## config.mk

```make
export PLATFORM = ihp-sg13g2
export DESIGN_NAME = oled_mode_scheduler
export DESIGN_NICKNAME = d
export VERILOG_FILES = /design/src/rtl/oled_mode_scheduler.sv
export SDC_FILE = /design/constraint.sdc
export NUM_CORES = 1
export LEC_CHECK = 0
export BUFFER_PORTS_ARGS = -buffer_cell sg13g2_buf_2
export CORE_MARGIN = 20
export CORE_UTILIZATION = 51
export CTS_CLUSTER_DIAMETER = 100
export CTS_CLUSTER_SIZE = 7
export DETAILED_ROUTE_END_ITERATION = 12
export HOLD_SLACK_MARGIN = 0.05
export PLACE_DENSITY = 0.7
export REMOVE_ABC_BUFFERS = 1
export SLEW_MARGIN = 20
export SYNTH_ARGS = -nofsm -noshare
export SYNTH_HDL_FRONTEND = slang
export SYNTH_SLANG_ARGS = --single-unit
```

## constraint.sdc

```tcl
create_clock -name i_CLK -period 1.5 [get_ports i_CLK]
set_clock_uncertainty 0.05 [all_clocks]
set_input_delay 0.3 -clock i_CLK [delete_from_list [all_inputs] [get_ports i_CLK]]
set_output_delay 0.3 -clock i_CLK [all_outputs]
set_load 0.01 [all_outputs]
```

## src/rtl/oled_mode_scheduler.sv

```systemverilog
// Round-robin arbiter and start/ready sequencer in front of OLED_interface.
// Optional build macro OLED_AUTO_POWERON_EN inserts a power-on before write/clear while the display is off.
module oled_mode_scheduler #(
  parameter int NREQ           = 2,
  parameter int TIMEOUT_CYCLES = 1024
) (
  input  logic              i_CLK,
  input  logic              i_RST,
  input  logic [NREQ-1:0]   i_REQ,
  input  logic [2*NREQ-1:0] i_REQ_MODE,
  output logic [NREQ-1:0]   o_GNT,
  output logic [NREQ-1:0]   o_DONE,
  output logic [NREQ-1:0]   o_ERR,
  output logic [1:0]        o_OLED_MODE,
  output logic              o_OLED_START,
  input  logic              i_OLED_READY,
  output logic              o_PWR_ON,
  output logic              o_BUSY
);

  localparam int IW = (NREQ > 1) ? $clog2(NREQ) : 1;
  localparam int CW = $clog2(TIMEOUT_CYCLES + 1);
  localparam logic [CW-1:0]   TO_VAL   = CW'(TIMEOUT_CYCLES);
  localparam logic [IW-1:0]   LAST_RST = IW'(NREQ - 1);
  localparam logic [NREQ-1:0] ONE      = NREQ'(1);

  typedef enum logic [2:0] {
    S_IDLE  = 3'd0,
`ifdef OLED_AUTO_POWERON_EN
    S_PWRUP = 3'd1,
`endif
    S_ISSUE = 3'd2,
    S_BUSY  = 3'd3,
    S_DONE  = 3'd4
  } state_t;

  state_t            state_q, state_d;
  logic [IW-1:0]     idx_q, idx_d;
  logic [IW-1:0]     last_q, last_d;
  logic [1:0]        mode_q, mode_d;
  logic [CW-1:0]     cnt_q, cnt_d;
  logic [NREQ-1:0]   gnt_q, gnt_d;
  logic [NREQ-1:0]   done_q, done_d;
  logic [NREQ-1:0]   err_q, err_d;
  logic [1:0]        oled_mode_q, oled_mode_d;
  logic              start_q, start_d;
  logic              pwr_on_q, pwr_on_d;
  logic              busy_q, busy_d;

  logic              found;
  logic [IW-1:0]     win;
  logic [IW-1:0]     cand;
  logic [1:0]        win_mode;

  // Search begins one past the last granted requester and wraps.
  always_comb begin
    found = 1'b0;
    win   = last_q;
    cand  = '0;
    for (int i = 1; i <= NREQ; i++) begin
      cand = IW'((int'(last_q) + i) % NREQ);
      if (!found && i_REQ[cand]) begin
        found = 1'b1;
        win   = cand;
      end
    end
    win_mode = i_REQ_MODE[{win, 1'b0} +: 2];
  end

  always_comb begin
    state_d     = state_q;
    idx_d       = idx_q;
    last_d      = last_q;
    mode_d      = mode_q;
    cnt_d       = cnt_q;
    gnt_d       = '0;
    done_d      = '0;
    err_d       = '0;
    oled_mode_d = oled_mode_q;
    start_d     = start_q;
    pwr_on_d    = pwr_on_q;
    busy_d      = busy_q;

    case (state_q)
      S_IDLE: begin
        if (i_OLED_READY && found) begin
          idx_d  = win;
          last_d = win;
          mode_d = win_mode;
          gnt_d  = ONE << win;
          busy_d = 1'b1;
          cnt_d  = '0;
          if (win_mode[1] && !pwr_on_q) begin
`ifdef OLED_AUTO_POWERON_EN
            state_d     = S_PWRUP;
            start_d     = 1'b1;
            oled_mode_d = 2'b00;
`else
            state_d = S_DONE;
            err_d   = ONE << win;
`endif
          end else begin
            state_d     = S_ISSUE;
            start_d     = 1'b1;
            oled_mode_d = win_mode;
          end
        end
      end

`ifdef OLED_AUTO_POWERON_EN
      // start_q high marks the accept phase of the inserted power-on, low the busy phase.
      S_PWRUP: begin
        if (start_q) begin
          if (!i_OLED_READY) begin
            start_d = 1'b0;
          end else begin
            cnt_d = cnt_q + CW'(1);
            if (cnt_d == TO_VAL) begin
              start_d = 1'b0;
              state_d = S_DONE;
              err_d   = ONE << idx_q;
            end
          end
        end else if (i_OLED_READY) begin
          pwr_on_d    = 1'b1;
          state_d     = S_ISSUE;
          start_d     = 1'b1;
          oled_mode_d = mode_q;
          cnt_d       = '0;
        end
      end
`endif

      S_ISSUE: begin
        if (!i_OLED_READY) begin
          start_d = 1'b0;
          state_d = S_BUSY;
        end else begin
          cnt_d = cnt_q + CW'(1);
          if (cnt_d == TO_VAL) begin
            start_d = 1'b0;
            state_d = S_DONE;
            err_d   = ONE << idx_q;
          end
        end
      end

      S_BUSY: begin
        if (i_OLED_READY) begin
          state_d = S_DONE;
          done_d  = ONE << idx_q;
          if (mode_q == 2'b00) pwr_on_d = 1'b1;
          if (mode_q == 2'b01) pwr_on_d = 1'b0;
        end
      end

      S_DONE: begin
        state_d = S_IDLE;
        busy_d  = 1'b0;
      end

      default: begin
        state_d = S_IDLE;
        start_d = 1'b0;
        busy_d  = 1'b0;
      end
    endcase
  end

  always_ff @(posedge i_CLK) begin
    if (i_RST) begin
      state_q     <= S_IDLE;
      idx_q       <= '0;
      last_q      <= LAST_RST;
      mode_q      <= 2'b00;
      cnt_q       <= '0;
      gnt_q       <= '0;
      done_q      <= '0;
      err_q       <= '0;
      oled_mode_q <= 2'b00;
      start_q     <= 1'b0;
      pwr_on_q    <= 1'b0;
      busy_q      <= 1'b0;
    end else begin
      state_q     <= state_d;
      idx_q       <= idx_d;
      last_q      <= last_d;
      mode_q      <= mode_d;
      cnt_q       <= cnt_d;
      gnt_q       <= gnt_d;
      done_q      <= done_d;
      err_q       <= err_d;
      oled_mode_q <= oled_mode_d;
      start_q     <= start_d;
      pwr_on_q    <= pwr_on_d;
      busy_q      <= busy_d;
    end
  end

  assign o_GNT        = gnt_q;
  assign o_DONE       = done_q;
  assign o_ERR        = err_q;
  assign o_OLED_MODE  = oled_mode_q;
  assign o_OLED_START = start_q;
  assign o_PWR_ON     = pwr_on_q;
  assign o_BUSY       = busy_q;

endmodule

```

==> flow_summary.ini, run 1 <==
[status]
status = complete, no violations

[final_layout]
nets = 260
antennaDiodeCount = 0
multi_input_area_mm2 = 0.00137
regArea_mm2 = 0.00142
layout_common_cells = dfrbpq_1, tiehi, buf_2
fin_cells = 252
drive_above_1_share = 0.131
syn2layout_area_growth_pct = 16.6
nFillCells = 307

[critical_path]
endpoint_kind = flip-flop
critPathBufInv = 1
critPathSlowestCell = nor2_1
crit_fanout = 6
cpPeakStageDelay_ps = 280
startpoint_type = flip-flop
crit_family = simple AND/OR/NAND/NOR gates
crit_type = reg2reg
worstPathCellList = buf_1 > nand2b_1 > nor2_1 > nand2_1 > a221oi_1
crit_required_ps = 1530
arrival_ps = 1310

[timing]
setup_tns_ps = 0
fmaxAchievable_mhz = 782
hold_viol = 0
relSlewSlack = 0.872
finalCriticalPeriod_ps = 1280
slew_violations = 0
worstMarginPinSlew_ps = 321
final-setup-viol-count = 0
drv_fanout = 0
finalCritPeriodShare = 0.852
rsz0062_at_grt = false

[synthesis]
yosysWarnings = 1
synth.avg_cell_area_um2 = 15.6
synth_seq_cells = 29
synth_seq_area_share = 0.478
synth.distinct_cells = 30
synth_area_mm2 = 0.00297
synthCells = 191
synth_top_flop_cell = dfrbpq_1

[clock_network]
cts_hold_buf = 0
insertion_delay_ps = 220
postCtsSetupBuffers = 0
clkTransAtPathRegs_ps = 40
cts_root_buffer = buf_4
post_cts_resized = 0
cts_buffers = 9
cts_tree = done
cts_sinks = 29
clock_path_buffers = 2
htree_levels = 3

[floorplan]
start_util = 0.545
pin_count = 20
row_count = 19
die_width_um = 116
tap-cell-count = 0
die_area_mm2 = 0.0135
core_area_mm2 = 0.00545
die_h_um = 116

[route]
wl_mm = 5.29
via_count = 1496
wl_metal4_um = 82
wl_metal3_mm = 2.39
wl_metal2_mm = 2.81
drc = 0
ant_nets = 0
post_drt_wl_per_cell_um = 21.0
via_per_inst = 5.94
drt_iter0_drc = 92
drt_pass1_iterations = 4

[place]
dp.cells = 240
portBuffers = 19
place_congestion = 0.517
dp_hpwl_mm = 4.13

[global_route]
antenna_found_initial = 0
grt_usage = 0.0569
grt_max_degree = 9
grt_pass1_wl_mm = 8.52
grt_pass1_vias = 1457
grt_overflow = 0

[worst_hold_path]
hold_path_class = in2reg

[pwr]
ir_drop_uv = 2210
power_leakage_nw = 135
cellPowerDensity_mw_per_mm2 = 506

[run]
max_cap_violations = 0
## metrics by stage
| step | hold slack (ps) | cell area, um2 | util | worst slack, ps | total power, W |
|---|---|---|---|---|---|
| floorplan | 213 | 3060 | - | 380 | 0.00128 |
| global placement | 239 | 3320 | 0.609 | 211 | 0.00135 |
| detailed placement | 246 | 3320 | 0.609 | 195 | 0.00136 |
| CTS | 201 | 3460 | 0.636 | 268 | 0.00176 |
| global route | 198 | 3460 | 0.636 | 133 | 0.00183 |
| finish | 206 | 3460 | 0.636 | 222 | 0.00175 |
## state kept, by name, summed over array words and instances, names as in the netlist
register and flops:
o_OLED_START 1, cnt_q 11, mode_q 2, o_DONE 2, idx_q 1, o_OLED_MODE 2
o_ERR 2, o_BUSY 1, o_GNT 2, last_q 1, state_q 3, o_PWR_ON 1
## routing by layer
metal,vias up,part of all wire,global-route usage
Metal1,794,-,-
Metal2,676,0.53,0.144
Metal3,26,0.45,0.0901
Metal4,0,0.016,0
Metal5,-,0,0
## worst paths after layout
kind,slack (ps),end,startpoint,depth (start not counted)
max,220,cnt_q[8],state_q[1],5
min,210,cnt_q[0],i_RST,2
max reg2reg,220,cnt_q[8],state_q[1],5
min reg2reg,260,o_OLED_MODE[1],o_OLED_MODE[1],2
## final cells by class
class / count / share of cell area
Clock inverter: 3 / 0.00471
Sequential cell: 29 / 0.410
Inverter: 11 / 0.0173
Clock buffer: 9 / 0.0377
Multi-Input combinational cell: 141 / 0.397
Timing Repair Buffer: 30 / 0.0728
Tie cell: 29 / 0.0608
## cell families (layout without fill, tap and decap cells)
group,after synthesis,count (layout),share of synthesized area
other,1,29,0.00244
multiplexers,1,1,0.00611
buffers and inverters,20,53,0.0568
AO/OA/AOI/OAI,37,37,0.132
AND/OR/NAND/NOR,103,103,0.324
flip-flops,29,29,0.478
## worst reg2reg max path: stages, from the launching register on
cell	delay, ps
dfrbpq_1	230
buf_1	150
nand2b_1	160
nor2_1	280
nand2_1	110
a221oi_1	160
## power breakdown
part / total, W / switching (W) / internal (W)
Clock: 0.000403 / 0.000179 / 0.000224
Combinational: 0.000226 / 0.000137 / 0.0000886
Sequential: 0.00112 / 0.0000220 / 0.00110
Total: 0.00175 / 0.000338 / 0.00142
## cell usage after synthesis (2+ instances only)
cell type  count  share of area
a21o_1         3          0.013
a21oi_1       11          0.034
a221oi_1       8          0.039
and2_1         3         0.0092
and3_1         3          0.013
and4_1         2         0.0098
buf_1          4         0.0098
buf_2          2         0.0061
buf_8          2          0.016
dfrbpq_1      29           0.48
inv_1         11          0.020
nand2_1       13          0.032
nand2b_1       7          0.021
nand3_1       12          0.037
nand3b_1       4          0.017
nand4_1        7          0.026
nor2_1        17          0.042
nor2_2         2         0.0073
nor2b_1        8          0.024
nor3_1        15          0.046
nor4_1         3          0.011
o21ai_1       14          0.043
or3_1          4          0.017
Power figures use the tool's default switching activity.
==> inputs of run 2 (changes only) <==
--- a/config.mk
+++ b/config.mk
@@ -5,14 +5,16 @@
 export SDC_FILE = /design/constraint.sdc
 export NUM_CORES = 1
 export LEC_CHECK = 0
-export BUFFER_PORTS_ARGS = -buffer_cell sg13g2_buf_2
+export BUFFER_PORTS_ARGS = -buffer_cell sg13g2_buf_4
+export CELL_PAD_IN_SITES_DETAIL_PLACEMENT = 0
+export CELL_PAD_IN_SITES_GLOBAL_PLACEMENT = 1
 export CORE_MARGIN = 20
-export CORE_UTILIZATION = 51
+export CORE_UTILIZATION = 46
 export CTS_CLUSTER_DIAMETER = 100
 export CTS_CLUSTER_SIZE = 7
 export DETAILED_ROUTE_END_ITERATION = 12
 export HOLD_SLACK_MARGIN = 0.05
-export PLACE_DENSITY = 0.7
+export PLACE_DENSITY = 0.78
 export REMOVE_ABC_BUFFERS = 1
 export SLEW_MARGIN = 20
 export SYNTH_ARGS = -nofsm -noshare
==> run 2 against run 1 <==
  * Critical path type unchanged
  * Largest power group unchanged
  * Design area grew 3.0%
  * First-iteration DRC count shrank 7.6%
  * Die area grew 7.1%
  * Combinational power grew 3%
  * Fmax grew 7.7%
  * Routed wire length grew 4.7%
  * Critical endpoint is now cnt_q[9]
  * Flip-flop and latch count is the same
  * Critical path depth shrank 1
==> flow_summary.ini, run 2 (synthesized netlist as in run 1, its figures left out) <==
[status]
status = complete, no violations

[global_route]
grt_overflow = 0
grt_usage = 0.0571
grt_pass1_wl_mm = 8.98
antenna_found_initial = 0
grt_pass1_vias = 1454
grt_max_degree = 9

[route]
ant_nets = 0
post_drt_wl_per_cell_um = 22.0
drt_iter0_drc = 85
wl_mm = 5.53
drc = 0
via_count = 1497
drt_pass1_iterations = 6
via_per_inst = 5.94

[floorplan]
tap-cell-count = 0
die_h_um = 120
start_util = 0.490
core_area_mm2 = 0.00606
pin_count = 20
die_width_um = 120
die_area_mm2 = 0.0145
row_count = 20

[timing]
relSlewSlack = 0.888
hold_viol = 0
drv_fanout = 0
finalCritPeriodShare = 0.791
final-setup-viol-count = 0
rsz0062_at_grt = false
worstMarginPinSlew_ps = 280
fmaxAchievable_mhz = 843
setup_tns_ps = 0
finalCriticalPeriod_ps = 1190
slew_violations = 0

[clock_network]
cts_hold_buf = 0
postCtsSetupBuffers = 0
cts_sinks = 29
insertion_delay_ps = 210
cts_root_buffer = buf_4
clkTransAtPathRegs_ps = 30
cts_tree = done
post_cts_resized = 0
cts_buffers = 9
htree_levels = 3
clock_path_buffers = 2

[final_layout]
layout_common_cells = dfrbpq_1, tiehi, buf_4
largestRegisters = cnt_q x11, state_q x3
regMostFlops = cnt_q
largest_reg_flops = 11
antennaDiodeCount = 0
syn2layout_area_growth_pct = 20.1
drive_above_1_share = 0.131
nets = 260
nFillCells = 355

[critical_path]
reg2reg_to = cnt_q[9]
crit_required_ps = 1520
endpoint_kind = flip-flop
crit_type = reg2reg
startpoint_type = flip-flop
arrival_ps = 1200
cpPeakStageDelay_ps = 280
crit_fanout = 8
r2r-start = state_q[1]
rrSetupSlack_ps = 310
critPathSlowestCell = nor2_1
worstPathCellList = nand2b_1 > nor2_1 > o21ai_1 > a221oi_1
worstRegToRegCells = 4

[place]
place_congestion = 0.462
portBuffers = 19
dp_hpwl_mm = 4.36

[pwr]
power_leakage_nw = 168
ir_drop_uv = 3090
cellPowerDensity_mw_per_mm2 = 494
power_w = 0.00176

[worst_hold_path]
hold_start = i_RST
hold_end = cnt_q[9]
hold_path_class = in2reg
worstHoldPathCells = 2

[run]
max_cap_violations = 0
==> run 2: changes by cell type in the layout (fill, tap and decap cells not counted) <==
cell	previous run	this run
buf_2	19	0
buf_4	9	28
==> run 2: metrics by stage <==
step / setup WS, ps / std cells / cell area [um2] / hold slack, ps / util
2_1_floorplan: 380 / 210 / 3060 / 213 / -
3_3_place_gp: 219 / 240 / 3420 / 237 / 0.564
3_5_place_dp: 217 / 240 / 3420 / 254 / 0.564
4_1_cts: 297 / 252 / 3570 / 186 / 0.589
5_1_grt: 202 / 252 / 3570 / 169 / 0.589
6_report: 314 / 252 / 3570 / 192 / 0.589
==> run 2: area by class of cell <==
class	count	area, um2	area share
clock buffers	9	131	0.0366
clock inverters	3	16.3	0.00458
inverters	11	59.9	0.0168
multi-input cells	141	1370	0.385
flip-flops and latches	29	1420	0.398
tie cells	29	210	0.0590
repair buffers	30	356	0.0997
==> run 2: layer usage <==
layer	wire length, um	share of wire	vias to the layer above	GRT usage
Metal4	226	0.041	0	0
Metal1	-	-	797	-
Metal3	2320	0.42	44	0.0806
Metal2	2990	0.54	656	0.158
Metal5	0	0	-	0
==> run 2: worst max-delay path by stage <==
stage | start | end | cells after the start
2_1_floorplan | i_OLED_READY | cnt_q[6] | 4
3_3_place_gp | i_OLED_READY | o_OLED_MODE[0] | 5
3_5_place_dp | i_OLED_READY | o_OLED_MODE[0] | 5
4_1_cts | state_q[1] | cnt_q[9] | 4
5_1_grt | state_q[1] | cnt_q[9] | 4
6_report | state_q[1] | cnt_q[9] | 4
==> run 2: power by group <==
part | switching, W | internal (W)
combinational | 0.000133 | 0.000100
clock | 0.000178 | 0.000224
sequential | 0.0000247 | 0.00110
total | 0.000335 | 0.00143
==> run 2: worst max-delay path, delay by kind of cell (launching register included) <==
family | cells | cell delay, ps
compound gates | 2 | 260
flops | 1 | 270
simple gates | 2 | 470
==> inputs of run 3 (changes only) <==
--- a/config.mk
+++ b/config.mk
@@ -5,16 +5,17 @@
 export SDC_FILE = /design/constraint.sdc
 export NUM_CORES = 1
 export LEC_CHECK = 0
+export ABC_AREA = 1
 export BUFFER_PORTS_ARGS = -buffer_cell sg13g2_buf_4
 export CELL_PAD_IN_SITES_DETAIL_PLACEMENT = 0
 export CELL_PAD_IN_SITES_GLOBAL_PLACEMENT = 1
 export CORE_MARGIN = 20
-export CORE_UTILIZATION = 46
+export CORE_UTILIZATION = 40
 export CTS_CLUSTER_DIAMETER = 100
 export CTS_CLUSTER_SIZE = 7
 export DETAILED_ROUTE_END_ITERATION = 12
 export HOLD_SLACK_MARGIN = 0.05
-export PLACE_DENSITY = 0.78
+export PLACE_DENSITY = 0.73
 export REMOVE_ABC_BUFFERS = 1
 export SLEW_MARGIN = 20
 export SYNTH_ARGS = -nofsm -noshare
==> constraint.sdc (replaced) <==
create_clock -name i_CLK -period 1.05 [get_ports i_CLK]
set_clock_uncertainty 0.05 [all_clocks]
set_input_delay 0.21 -clock i_CLK [delete_from_list [all_inputs] [get_ports i_CLK]]
set_output_delay 0.21 -clock i_CLK [all_outputs]
set_load 0.01 [all_outputs]
==> run 3 against run 2 <==
  * The flow now finishes with violations (setup timing)
  * Register-to-register slack lost 450 ps
  * Cell count grew 12%
  * Power grew 56%
  * Highest routed layer unchanged
  * Critical path type unchanged
  * Critical path depth rose by 6
==> flow_summary.ini, run 3 <==
[status]
status = finished with violations
violations = setup timing

[pwr]
p_switching_w = 0.000595
power_frac_seq = 0.592
power.internal_w = 0.00215
clockPowerShare = 0.215
ir_drop_uv = 6680
p_comb_frac = 0.193
power_leakage_nw = 163
netSwitchingFraction = 0.217
cellPowerDensity_mw_per_mm2 = 730

[floorplan]
core_area_mm2 = 0.00610
die_area_mm2 = 0.0147
die_h_um = 121
die_width_um = 121
pin_count = 20
row_count = 20
tap-cell-count = 0
start_util = 0.433

[critical_path]
arrival_ps = 1240
r2r-start = cnt_q[2]
reg2reg_to = cnt_q[9]
critPathSlowestCell = dfrbpq_1
worstPathCellList = inv_1 > nor3_2 > nand3_1 > buf_2 > inv_2 > nand2_2 > nor2_2 > nand2_2 > o21ai_1 > and3_1
cpPeakStageDelay_ps = 180
crit_type = reg2reg
startpoint_type = flip-flop
critPathLaunch = cnt_q[2]
crit_fanout = 3
worstRegToRegCells = 10
rrSetupSlack_ps = -140
crit_required_ps = 1110
crit_path_end = cnt_q[9]
endpoint_kind = flip-flop
path_common_cell = nand2_2

[global_route]
grt_pass1_wl_mm = 8.18
grt_max_degree = 9
busiest_layer = Metal2
grt_usage = 0.0518
antenna_found_initial = 0
grt_overflow = 0
metal4_usage = 0
grt_use_metal3 = 0.0753
grt_pass1_vias = 1420
use_metal2 = 0.140

[clock_network]
clkTransAtPathRegs_ps = 40
cts_hold_buf = 0
cts_sinks = 29
clock_path_buffers = 2
cts_tree = done
cts_root_buffer = buf_4
htree_levels = 3
cts_buffers = 9
insertion_delay_ps = 220

[timing]
drv_fanout = 0
worstMarginPinSlew_ps = 163
relSlewSlack = 0.935
fmaxAchievable_mhz = 844
setup_tns_ps = -931
finalCritPeriodShare = 1.13
hold_viol = 0
hold-worst-slack_ps = 83.3
slew_violations = 0
finalCriticalPeriod_ps = 1190
rsz0062_at_grt = true
final-setup-viol-count = 9
fin_ws_ps = -135

[synthesis]
yosysMostFrequentCell = dfrbpq_1
synth_largest_area_cell = dfrbpq_1
yosysTopAreaCellShare = 0.539
synth_seq_cells = 29
synth.avg_cell_area_um2 = 15.2
synth.distinct_cells = 25
synth_area_leaders = dfrbpq_1, a21oi_1, nand2_1
synthCells = 174
synth_area_mm2 = 0.00264
yosys-top-cells-count = dfrbpq_1, inv_1, a21oi_1, nand2_1, o21ai_1
synth_top_flop_cell = dfrbpq_1
yosysWarnings = 1
synth_seq_area_share = 0.539

[final_layout]
antennaDiodeCount = 0
regMostFlops = cnt_q
largest_reg_flops = 11
syn2layout_area_growth_pct = 42.4
final_cell_area_mm2 = 0.00376
layout_common_cells = buf_1, tiehi, buf_4
layout_commonest_cell = buf_1
drive_above_1_share = 0.279
largestRegisters = cnt_q x11, state_q x3
nets = 291

[place]
portBuffers = 19
detailed_place.area_mm2 = 0.00340
dp_hpwl_mm = 4.05
place_congestion = 0.464

[route]
wl_mm = 5.26
drt_pass1_iterations = 4
via_per_inst = 5.10
post_drt_wl_per_cell_um = 18.6
ant_nets = 0
drc = 0
drt_iter0_drc = 77
via_count = 1443

[run]
max_cap_violations = 0

[worst_hold_path]
hold_path_class = in2reg
[run 3: changes by cell type after synthesis, sizes merged, moves of 4 or more]
cell / previous run / this run
a21oi: 11 / 23
or3: 5 / 0
nor2b: 8 / 4
nand4: 7 / 1
nand2: 13 / 27
nor2: 19 / 15
buf: 9 / 2
inv: 11 / 28
a221oi: 8 / 1
nor3: 15 / 7
nand2b: 7 / 3
[run 3: logic make-up (layout without fill, tap and decap cells)]
logic type | after synthesis | count (layout) | share of synthesized area
AO/OA/AOI/OAI | 40 | 40 | 0.142
buffers and inverters | 30 | 111 | 0.0667
flip-flops | 29 | 29 | 0.539
other | 1 | 29 | 0.00275
AND/OR/NAND/NOR | 74 | 74 | 0.250
[run 3: critical path, delay by kind of cell, from the launching register on]
family                 cells  cell delay (ps)
AOI/OAI and AO/OA          1               90
buffers and inverters      3              200
and+or+nand+nor            6              550
DFF                        1              180
[run 3: through the flow]
stage	setup slack, ps	cells	total power (W)	utilization
3_5_place_dp	-151	260	0.00209	0.558
3_3_place_gp	-113	260	0.00208	0.558
2_1_floorplan	-90.9	200	0.00188	-
5_1_grt	-255	283	0.00287	0.616
4_1_cts	-138	276	0.00271	0.592
6_report	-135	283	0.00274	0.616
[run 3: area by class of cell]
| class | instances | area (um2) |
|---|---|---|
| fillers | 335 | 2340 |
| flip-flops and latches | 29 | 1430 |
| multi-input cells | 114 | 1130 |
| repair buffers | 71 | 668 |
| tie cells | 29 | 210 |
| inverters | 28 | 172 |
| clock buffers | 9 | 131 |
| clock inverters | 3 | 16.3 |
[run 3: worst min path at each step]
stage                    from   endpoint  cells past startpoint
floorplan           mode_q[0]   o_PWR_ON                      1
global placement    mode_q[0]   o_PWR_ON                      1
detailed placement  mode_q[0]   o_PWR_ON                      1
CTS                     i_RST  cnt_q[10]                      2
global route            i_RST  cnt_q[10]                      2
finish                  i_RST  cnt_q[10]                      2
[run 3: repair_timing]
action,4_1_cts,5_1_grt
pin swaps,2,10
resized for setup,9,29
setup buffers,4,7
endpoints found under the setup margin,16,24
cloned,0,0
[run 3: power by group through the flow]
| stage | Sequential [W] | Combinational [W] | Clock, W |
|---|---|---|---|
| after detailed placement | 0.00164 | 0.000452 | 0 |
| after global placement | 0.00163 | 0.000449 | 0 |
| after global routing | 0.00163 | 0.000592 | 0.000654 |
| after floorplan | 0.00164 | 0.000248 | 0 |
| after CTS | 0.00162 | 0.000480 | 0.000609 |
| final | 0.00162 | 0.000529 | 0.000589 |
[run 3: metal layers]
| metal | wire length [um] | up-vias |
|---|---|---|
| Metal1 | - | 781 |
| Metal2 | 2790 | 589 |
| Metal3 | 2030 | 73 |
| Metal4 | 441 | 0 |
| Metal5 | 0 | - |
